### src/rtl/ps2_key_decoder.sv
// PS/2 set-2 key decoder: tracks shift/ctrl/caps and queues ASCII characters in a show-ahead FIFO.
// Latency: strobe cycle N -> char registered N+1, visible N+2; full FIFO drops new characters (sticky overflow).

module ps2_key_fifo #(
  parameter int DEPTH  = 8,
  parameter int ADDR_W = 3,
  parameter int DAT_W  = 8
) (
  input  logic              clk_i,
  input  logic              rst_i,
  input  logic              push_vld,
  input  logic [DAT_W-1:0]  push_dat,
  input  logic              pop_rdy,
  output logic              pop_vld,
  output logic [DAT_W-1:0]  head_dat,
  output logic [ADDR_W:0]   count,
  output logic              full
);
  localparam logic [ADDR_W:0] FULL_CNT = (ADDR_W+1)'(DEPTH);

  logic [DAT_W-1:0]  mem [DEPTH];
  logic [ADDR_W-1:0] wr_ptr;
  logic [ADDR_W-1:0] rd_ptr;
  logic              do_push;
  logic              do_pop;

  assign pop_vld  = (count != '0);
  assign full     = (count == FULL_CNT);
  assign head_dat = mem[rd_ptr];
  assign do_pop   = pop_vld & pop_rdy;
  // A pop in the same cycle frees the slot, so a push at full still lands.
  assign do_push  = push_vld & (~full | do_pop);

  always_ff @(posedge clk_i or negedge rst_i) begin
    if (!rst_i) begin
      for (int i = 0; i < DEPTH; i++) mem[i] <= '0;
      wr_ptr <= '0;
      rd_ptr <= '0;
      count  <= '0;
    end else begin
      if (do_push) begin
        mem[wr_ptr] <= push_dat;
        wr_ptr      <= wr_ptr + 1'b1;
      end
      if (do_pop) rd_ptr <= rd_ptr + 1'b1;
      case ({do_push, do_pop})
        2'b10:   count <= count + 1'b1;
        2'b01:   count <= count - 1'b1;
        default: count <= count;
      endcase
    end
  end
endmodule

module ps2_key_decoder #(
  parameter int FIFO_DEPTH = 8,
  parameter int ADDR_W     = 3
) (
  input  logic              clk_i,
  input  logic              rst_i,
  input  logic [15:0]       key_code_i,
  input  logic [1:0]        key_break_i,
  input  logic              key_done_i,
  output logic [7:0]        ascii_o,
  output logic              ascii_valid_o,
  input  logic              ascii_ready_i,
  output logic [ADDR_W:0]   fifo_count_o,
  output logic              overflow_o,
  output logic              shift_o,
  output logic              ctrl_o,
  output logic              caps_o
);
  logic       lshift, rshift, lctrl, rctrl, caps_held, caps_q;
  logic       char_vld;
  logic [7:0] char_dat;
  logic [7:0] last_dat;
  logic [7:0] head_dat;
  logic       fifo_full;
  logic       is_make, is_break, std_pfx, ext_pfx;
  logic [7:0] code;
  logic       is_letter, is_digit;
  logic [4:0] lidx;
  logic [7:0] dig_plain, dig_shift;
  logic       xl_vld;
  logic [7:0] xl_dat;

  assign code     = key_code_i[7:0];
  assign std_pfx  = (key_code_i[15:8] == 8'h00);
  assign ext_pfx  = (key_code_i[15:8] == 8'hE0);
  assign is_make  = key_done_i & (key_break_i == 2'b10);
  assign is_break = key_done_i & (key_break_i == 2'b01);

  assign shift_o = lshift | rshift;
  assign ctrl_o  = lctrl | rctrl;
  assign caps_o  = caps_q;

  always_comb begin
    is_letter = 1'b1;
    lidx      = 5'd0;
    case (code)
      8'h1C: lidx = 5'd0;   8'h32: lidx = 5'd1;   8'h21: lidx = 5'd2;   8'h23: lidx = 5'd3;
      8'h24: lidx = 5'd4;   8'h2B: lidx = 5'd5;   8'h34: lidx = 5'd6;   8'h33: lidx = 5'd7;
      8'h43: lidx = 5'd8;   8'h3B: lidx = 5'd9;   8'h42: lidx = 5'd10;  8'h4B: lidx = 5'd11;
      8'h3A: lidx = 5'd12;  8'h31: lidx = 5'd13;  8'h44: lidx = 5'd14;  8'h4D: lidx = 5'd15;
      8'h15: lidx = 5'd16;  8'h2D: lidx = 5'd17;  8'h1B: lidx = 5'd18;  8'h2C: lidx = 5'd19;
      8'h3C: lidx = 5'd20;  8'h2A: lidx = 5'd21;  8'h1D: lidx = 5'd22;  8'h22: lidx = 5'd23;
      8'h35: lidx = 5'd24;  8'h1A: lidx = 5'd25;
      default: is_letter = 1'b0;
    endcase
  end

  always_comb begin
    is_digit  = 1'b1;
    dig_plain = 8'h00;
    dig_shift = 8'h00;
    case (code)
      8'h16: begin dig_plain = 8'h31; dig_shift = 8'h21; end
      8'h1E: begin dig_plain = 8'h32; dig_shift = 8'h40; end
      8'h26: begin dig_plain = 8'h33; dig_shift = 8'h23; end
      8'h25: begin dig_plain = 8'h34; dig_shift = 8'h24; end
      8'h2E: begin dig_plain = 8'h35; dig_shift = 8'h25; end
      8'h36: begin dig_plain = 8'h36; dig_shift = 8'h5E; end
      8'h3D: begin dig_plain = 8'h37; dig_shift = 8'h26; end
      8'h3E: begin dig_plain = 8'h38; dig_shift = 8'h2A; end
      8'h46: begin dig_plain = 8'h39; dig_shift = 8'h28; end
      8'h45: begin dig_plain = 8'h30; dig_shift = 8'h29; end
      default: is_digit = 1'b0;
    endcase
  end

  // Translation sees modifier state from before this event is applied.
  always_comb begin
    xl_vld = 1'b0;
    xl_dat = 8'h00;
    if (std_pfx) begin
      if (is_letter) begin
        xl_vld = 1'b1;
        if (ctrl_o)                xl_dat = {3'b000, lidx + 5'd1};
        else if (shift_o ^ caps_q) xl_dat = 8'h41 + {3'b000, lidx};
        else                       xl_dat = 8'h61 + {3'b000, lidx};
      end else if (is_digit) begin
        xl_vld = 1'b1;
        xl_dat = shift_o ? dig_shift : dig_plain;
      end else begin
        case (code)
          8'h29:   begin xl_vld = 1'b1; xl_dat = 8'h20; end
          8'h5A:   begin xl_vld = 1'b1; xl_dat = 8'h0D; end
          8'h66:   begin xl_vld = 1'b1; xl_dat = 8'h08; end
          8'h76:   begin xl_vld = 1'b1; xl_dat = 8'h1B; end
          default: xl_vld = 1'b0;
        endcase
      end
    end else if (ext_pfx && code == 8'h5A) begin
      xl_vld = 1'b1;
      xl_dat = 8'h0D;
    end
  end

  always_ff @(posedge clk_i or negedge rst_i) begin
    if (!rst_i) begin
      lshift    <= 1'b0;
      rshift    <= 1'b0;
      lctrl     <= 1'b0;
      rctrl     <= 1'b0;
      caps_held <= 1'b0;
      caps_q    <= 1'b0;
      char_vld  <= 1'b0;
      char_dat  <= 8'h00;
    end else begin
      char_vld <= is_make & xl_vld;
      if (is_make & xl_vld) char_dat <= xl_dat;
      if (is_make | is_break) begin
        if (std_pfx && code == 8'h12) lshift <= is_make;
        if (std_pfx && code == 8'h59) rshift <= is_make;
        if (std_pfx && code == 8'h14) lctrl  <= is_make;
        if (ext_pfx && code == 8'h14) rctrl  <= is_make;
        // Only the first make of a held caps key toggles; typematic repeats do not.
        if (std_pfx && code == 8'h58) begin
          if (is_make && !caps_held) caps_q <= ~caps_q;
          caps_held <= is_make;
        end
      end
    end
  end

  ps2_key_fifo #(.DEPTH(FIFO_DEPTH), .ADDR_W(ADDR_W), .DAT_W(8)) u_fifo (
    .clk_i    (clk_i),
    .rst_i    (rst_i),
    .push_vld (char_vld),
    .push_dat (char_dat),
    .pop_rdy  (ascii_ready_i),
    .pop_vld  (ascii_valid_o),
    .head_dat (head_dat),
    .count    (fifo_count_o),
    .full     (fifo_full)
  );

  always_ff @(posedge clk_i or negedge rst_i) begin
    if (!rst_i) begin
      overflow_o <= 1'b0;
      last_dat   <= 8'h00;
    end else begin
      if (char_vld && fifo_full && !(ascii_valid_o && ascii_ready_i)) overflow_o <= 1'b1;
      if (ascii_valid_o && ascii_ready_i) last_dat <= head_dat;
    end
  end

  // Once drained, keep showing the most recently consumed character.
  assign ascii_o = ascii_valid_o ? head_dat : last_dat;
endmodule

### config.mk
export PLATFORM = ihp-sg13g2
export DESIGN_NAME = ps2_key_decoder
export DESIGN_NICKNAME = d
export VERILOG_FILES = /design/src/rtl/ps2_key_decoder.sv
export SDC_FILE = /design/constraint.sdc
export NUM_CORES = 1
export LEC_CHECK = 0
export BUFFER_PORTS_ARGS = -buffer_cell sg13g2_buf_1
export CAP_MARGIN = 0
export CORE_MARGIN = 17
export CORE_UTILIZATION = 55
export DETAILED_ROUTE_END_ITERATION = 8
export HOLD_SLACK_MARGIN = 0.03
export PLACE_DENSITY = 0.75
export SETUP_SLACK_MARGIN = 0.02
export SLEW_MARGIN = 40
export SYNTH_ARGS = -nofsm -noshare
export SYNTH_HDL_FRONTEND = slang
export SYNTH_SLANG_ARGS = --single-unit
### constraint.sdc
create_clock -name clk_i -period 2.04 [get_ports clk_i]
set_clock_uncertainty 0.15 [all_clocks]
set_input_delay 0.612 -clock clk_i [delete_from_list [all_inputs] [get_ports clk_i]]
set_output_delay 0.612 -clock clk_i [all_outputs]
set_load 0.1 [all_outputs]
==> impl_metrics.yaml, run 1 <==
route:
  viasPerCell: 6.46
  drc: 0
  totalWireLength_um: 17500
  dr_total_vias: 4405
  drtIter0Drc: 289
  dr.pass1.iters: 4
  wl_per_cell_um: 25.7
  postRouteAntennaNets: 0
global_route:
  grt_pass1_vias: 4567
  grt_pass1_wl_um: 28900
  antenna_found_initial: 0
  grt_overflow_total: 0
  grt.total_usage: 0.0887
  grt_max_degree: 17
timing:
  rsz0062_at_grt: "true"
  hold_ws_ns: 0.128
  max_slew_margin: 0.831
  drv_fanout: 1
  timing.final.crit_share: 1.02
  maxSlewViolCount: 0
  worst_slack_ns: -0.0394
  hold_viol: 0
  worstMarginPinSlew_ns: 0.423
  min_period_ns: 2.08
  timing.fmax_mhz: 481
  setup_viol: 7
critical_path:
  worstSetupPathType: "flip-flop to output pin"
  path_max_fanout: 6
  cp-end-kind: "output pin"
  cp.arrival_ns: 1.32
  cp-start-kind: "flip-flop"
  worst_ep_required_time_ns: 1.28
synth:
  syn_inst: 509
  syn-num-nets: 531
  avgSynthCellArea_um2: 18.7
  seq_area_frac_synth: 0.457
  ys_types: 37
  yosys_warnings: 1
  ys.flop_type: "dfrbpq_1"
  syn-cell-area_mm2: 0.00953
  ys_ff_latch: 89
clock_network:
  htreeDepth: 4
  root_buffer: "buf_4"
  clk_pin_slew_ns: 0.03
  cts_tree: "built"
  clk_latency_ns: 0.33
  ctsHoldBuffers: 0
  clock-sinks: 89
  cts_max_path_buffers: 2
  cts_buffers: 17
final_layout:
  drive_gt1_frac: 0.136
  nets: 699
  diodes: 0
  syn_to_final_growth_pct: 18.4
place:
  io_buffers: 38
  place_congestion: 0.511
  hpwl_um: 13500
power_and_ir_drop:
  finalPower_mw: 4.59
  ir_drop_uv: 7590
  leakagePower_nw: 426
  power_density_mw_per_mm2: 407
die:
  start_util: 0.566
  io_pins: 39
  rows: 34
  die_h_um: 166
  core_mm2: 0.0168
  die_x_um: 166
  taps: 0
  die-area_mm2: 0.0274
status:
  status: "finished, violations left"
  violations: "max-fanout violations, negative setup slack"
worst_hold_path:
  hold_class: "flip-flop to flip-flop"
run:
  drv_cap: 0
placed cells by master, fill, tap and decap left out, drive strengths merged:
master / synthesis / layout
inv: 17 / 24
dfrbpq: 89 / 89
buf: 44 / 210
nand2b: 13 / 13
a22oi: 14 / 14
or2: 1 / 1
or3: 1 / 1
nand3b: 5 / 5
mux4: 14 / 14
o21ai: 36 / 36
xnor2: 11 / 11
nand3: 11 / 11
and2: 14 / 14
nand4: 7 / 7
nor2b: 21 / 21
or4: 3 / 3
nor2: 24 / 24
nor3: 11 / 11
a221oi: 4 / 4
mux2: 70 / 70
xor2: 5 / 5
and4: 3 / 3
a21o: 8 / 8
and3: 4 / 4
nand2: 46 / 46
a21oi: 20 / 20
nor4: 13 / 13
logic make-up after synthesis:
| kind of cell | after synthesis | share of synthesized area |
|---|---|---|
| compound gates | 82 | 0.0860 |
| xor+xnor | 16 | 0.0244 |
| buf+inv | 61 | 0.0682 |
| mux | 84 | 0.189 |
| simple gates | 177 | 0.175 |
| flops | 89 | 0.457 |
worst paths after layout:
path                                        startpoint                         end  slack (ns)  cells past startpoint
min reg2reg                    last_dat[7]$_DFFE_PN0P_     last_dat[7]$_DFFE_PN0P_        0.13                      1
min in group asynchronous                        rst_i     last_dat[4]$_DFFE_PN0P_        0.42                      1
min                            last_dat[7]$_DFFE_PN0P_     last_dat[7]$_DFFE_PN0P_        0.13                      1
max                        u_fifo.count[1]$_DFFE_PN0P_                  ascii_o[1]       -0.04                      6
max in group asynchronous                        rst_i  u_fifo.mem[51]$_DFFE_PN0P_        0.77                      3
max reg2reg                u_fifo.count[1]$_DFFE_PN0P_   u_fifo.mem[5]$_DFFE_PN0P_        0.60                      7
worst max-delay path, cell delays in order, from the launching register on:
cell and delay, ns:
dfrbpq_2 0.19, nor3_2 0.12, nor2b_2 0.17, buf_8 0.12, buf_2 0.09, mux2_2 0.19, buf_8 0.11
power breakdown:
| group | switching [mW] | internal, mW | total (mW) |
|---|---|---|---|
| clock | 0.427 | 0.601 | 1.03 |
| sequential | 0.0600 | 2.42 | 2.48 |
| combinational | 0.439 | 0.641 | 1.08 |
state kept, by name, indices dropped and copies added (netlist names):
register       cells
caps_held          1
caps_o             1
char_dat           7
char_vld           1
last_dat           8
lctrl              1
lshift             1
overflow_o         1
rctrl              1
rshift             1
u_fifo.count       4
u_fifo.mem        56
u_fifo.rd_ptr      3
u_fifo.wr_ptr      3
area by class of cell:
| type | count | area (um2) |
|---|---|---|
| clock buffers | 17 | 392 |
| clock inverters | 7 | 38.1 |
| fillers | 793 | 5550 |
| inverters | 17 | 92.5 |
| multi-input cells | 359 | 4550 |
| flip-flops and latches | 89 | 4370 |
| repair buffers | 193 | 1850 |
timing repair:
item	4_1_cts	5_1_grt
pin swaps	0	1
gates resized for setup	12	10
setup buffers	11	6
endpoints found under the setup margin	8	9
gates cloned	0	0
routing by layer:
| layer | routed length (um) | GRT usage | vias to the layer above | part of all wire |
|---|---|---|---|---|
| Metal1 | - | - | 2228 | - |
| Metal2 | 9470 | 0.233 | 2051 | 0.54 |
| Metal3 | 7350 | 0.132 | 126 | 0.42 |
| Metal4 | 679 | 0.00247 | 0 | 0.039 |
| Metal5 | 0 | 0 | - | 0 |
cell usage after synthesis, drive strengths merged (3+ instances only):
library cell	instances	area share
nand4	7	0.0080
a21oi	20	0.019
and4	3	0.0046
nor2b	21	0.022
nand3	11	0.010
a21o	8	0.011
a22oi	14	0.016
and3	4	0.0053
mux4	14	0.056
nor4	13	0.017
buf	44	0.058
nand2b	13	0.012
nand2	46	0.037
dfrbpq	89	0.46
o21ai	36	0.034
a221oi	4	0.0061
nor2	24	0.019
and2	14	0.014
nor3	11	0.012
xor2	5	0.0076
xnor2	11	0.017
or4	3	0.0046
mux2	70	0.13
nand3b	5	0.0067
inv	17	0.0097
stage by stage:
stage          setup TNS [ns]  instance area, um2  instances  setup WS (ns)  utilization
6_report               -0.187               11300        682        -0.0394        0.670
4_1_cts                -0.203               11100        676        -0.0615        0.662
3_5_place_dp           -0.401               10600        641        -0.0851        0.627
3_3_place_gp           -0.278               10600        641        -0.0619        0.627
5_1_grt                -0.689               11300        682         -0.115        0.670
2_1_floorplan               0                9550        509         0.0636            -
Power figures use the tool's default switching activity.
==> inputs of run 2 (changes only) <==
==> constraint.sdc (replaced) <==
create_clock -name clk_i -period 2.04 [get_ports clk_i]
set_clock_uncertainty 0.15 [all_clocks]
set_input_delay 0.102 -clock clk_i [delete_from_list [all_inputs] [get_ports clk_i]]
set_output_delay 0.102 -clock clk_i [all_outputs]
set_load 0.1 [all_outputs]
==> impl_metrics.yaml, run 2 (synthesized netlist as in run 1, its figures left out) <==
status:
  status: "finished, violations left"
  violations: "max-fanout violations"
critical_path:
  cp-end-kind: "flip-flop"
  cp_slowest_stage_delay_ns: 0.40
  cp_common_cell: "dlygate4sd3_1"
  worst_ep_required_time_ns: 2.11
  cpMaxStageDelayCell: "dlygate4sd3_1"
  cp_cell_sequence: "dlygate4sd3_1, buf_1, and4_1, dlygate4sd3_1, nand2_1, dlygate4sd3_1, nand2_1, o21ai_1, dlygate4sd3_1"
  worstSetupPathType: "primary input to flip-flop"
  cp-start-kind: "primary input"
  path_max_fanout: 2
  cp.arrival_ns: 1.99
global_route:
  grt_pass1_vias: 4222
  grt_max_degree: 17
  antenna_found_initial: 0
  grt_overflow_total: 0
  grt_pass1_wl_um: 27300
  grt.total_usage: 0.0837
route:
  wl_per_cell_um: 27.5
  totalWireLength_um: 16600
  drc: 0
  drtIter0Drc: 225
  dr.pass1.iters: 4
  postRouteAntennaNets: 0
  viasPerCell: 6.83
  dr_total_vias: 4111
final_layout:
  nets: 619
  largestRegisters: "u_fifo.mem x56, last_dat x8, char_dat x7"
  drive_gt1_frac: 0.0797
  largest_register: "u_fifo.mem"
  syn_to_final_growth_pct: 9.23
  largest_reg_flops: 56
  layout_commonest_cell: "dfrbpq_1"
  diodes: 0
  final_cell_mix: "dfrbpq_1, buf_1, mux2_1"
  nFillCells: 827
clock_network:
  cts_tree: "built"
  cts_max_path_buffers: 2
  htreeDepth: 4
  cts_buffers: 17
  post-cts-setup-buffers: 0
  clock-sinks: 89
  clk_pin_slew_ns: 0.03
  clk_latency_ns: 0.33
  root_buffer: "buf_4"
timing:
  max_slew_margin: 0.826
  min_period_ns: 1.92
  hold_ws_ns: 0.0781
  maxSlewViolCount: 0
  setup_viol: 0
  finalSetupTns_ns: 0
  timing.final.crit_share: 0.944
  hold_viol: 0
  timing.fmax_mhz: 520
  drv_fanout: 1
  worstMarginPinSlew_ns: 0.437
  rsz0062_at_grt: "false"
die:
  core_mm2: 0.0168
  rows: 34
  die_h_um: 166
  start_util: 0.566
  die_x_um: 166
  die-area_mm2: 0.0274
  io_pins: 39
  taps: 0
power_and_ir_drop:
  finalPower_mw: 4.38
  ir_drop_uv: 4900
  leakagePower_nw: 465
  power_density_mw_per_mm2: 421
place:
  io_buffers: 38
  hpwl_um: 12300
  place_congestion: 0.522
worst_hold_path:
  hold_class: "primary input to flip-flop"
run:
  drv_cap: 0
run 2: area by class of cell:
class,count,area (um2),share of cell area
Multi-Input combinational cell,359,4530,0.435
Inverter,17,92.5,0.00889
Clock buffer,17,392,0.0376
Sequential cell,89,4360,0.419
Timing Repair Buffer,113,1000,0.0964
Clock inverter,7,38.1,0.00366
run 2: what timing repair did:
action                                  in CTS  in global routing
endpoints found under the hold margin       19                  0
hold buffers                                17                  0
gates resized for setup                      3                  4
endpoints found under the setup margin       3                  4
run 2: routing by layer:
metal,up-vias,share of wire,routed length [um],track usage
Metal3,115,0.43,7080,0.124
Metal4,3,0.037,608,0
Metal2,1920,0.53,8860,0.224
Metal1,2073,-,-,-
Metal5,-,0.00097,16,0
run 2: power by group:
group	internal, mW	switching, mW
logic	0.487	0.380
clock network	0.601	0.427
registers	2.42	0.0678
run 2: path summary, 6_finish.rpt:
path | cells after the start | to | slack (ns) | start
max | 9 | rctrl$_DFFE_PN0P_ | 0.12 | key_code_i[15]
min | 6 | char_dat[2]$_DFFE_PN0P_ | 0.08 | key_code_i[10]
max reg2reg | 6 | u_fifo.mem[21]$_DFFE_PN0P_ | 0.44 | u_fifo.count[2]$_DFFE_PN0P_
min reg2reg | 1 | last_dat[7]$_DFFE_PN0P_ | 0.13 | last_dat[7]$_DFFE_PN0P_
max in group asynchronous | 4 | last_dat[3]$_DFFE_PN0P_ | 0.90 | rst_i
min in group asynchronous | 3 | rctrl$_DFFE_PN0P_ | 0.40 | rst_i
run 2: stage by stage:
step	instances	util	setup WS, ns	instance area (um2)
after detailed placement	561	0.575	0.217	9690
final	602	0.618	0.115	10400
after floorplan	509	-	0.353	9530
after global placement	561	0.575	0.225	9690
after CTS	602	0.618	0.0319	10400
after global routing	602	0.618	0.0202	10400
run 2: worst max-delay path, delay by kind of cell:
kind                   cells  cell delay [ns]
AOI/OAI and AO/OA          1             0.04
and+or+nand+nor            3             0.27
buffers and inverters      5             1.58
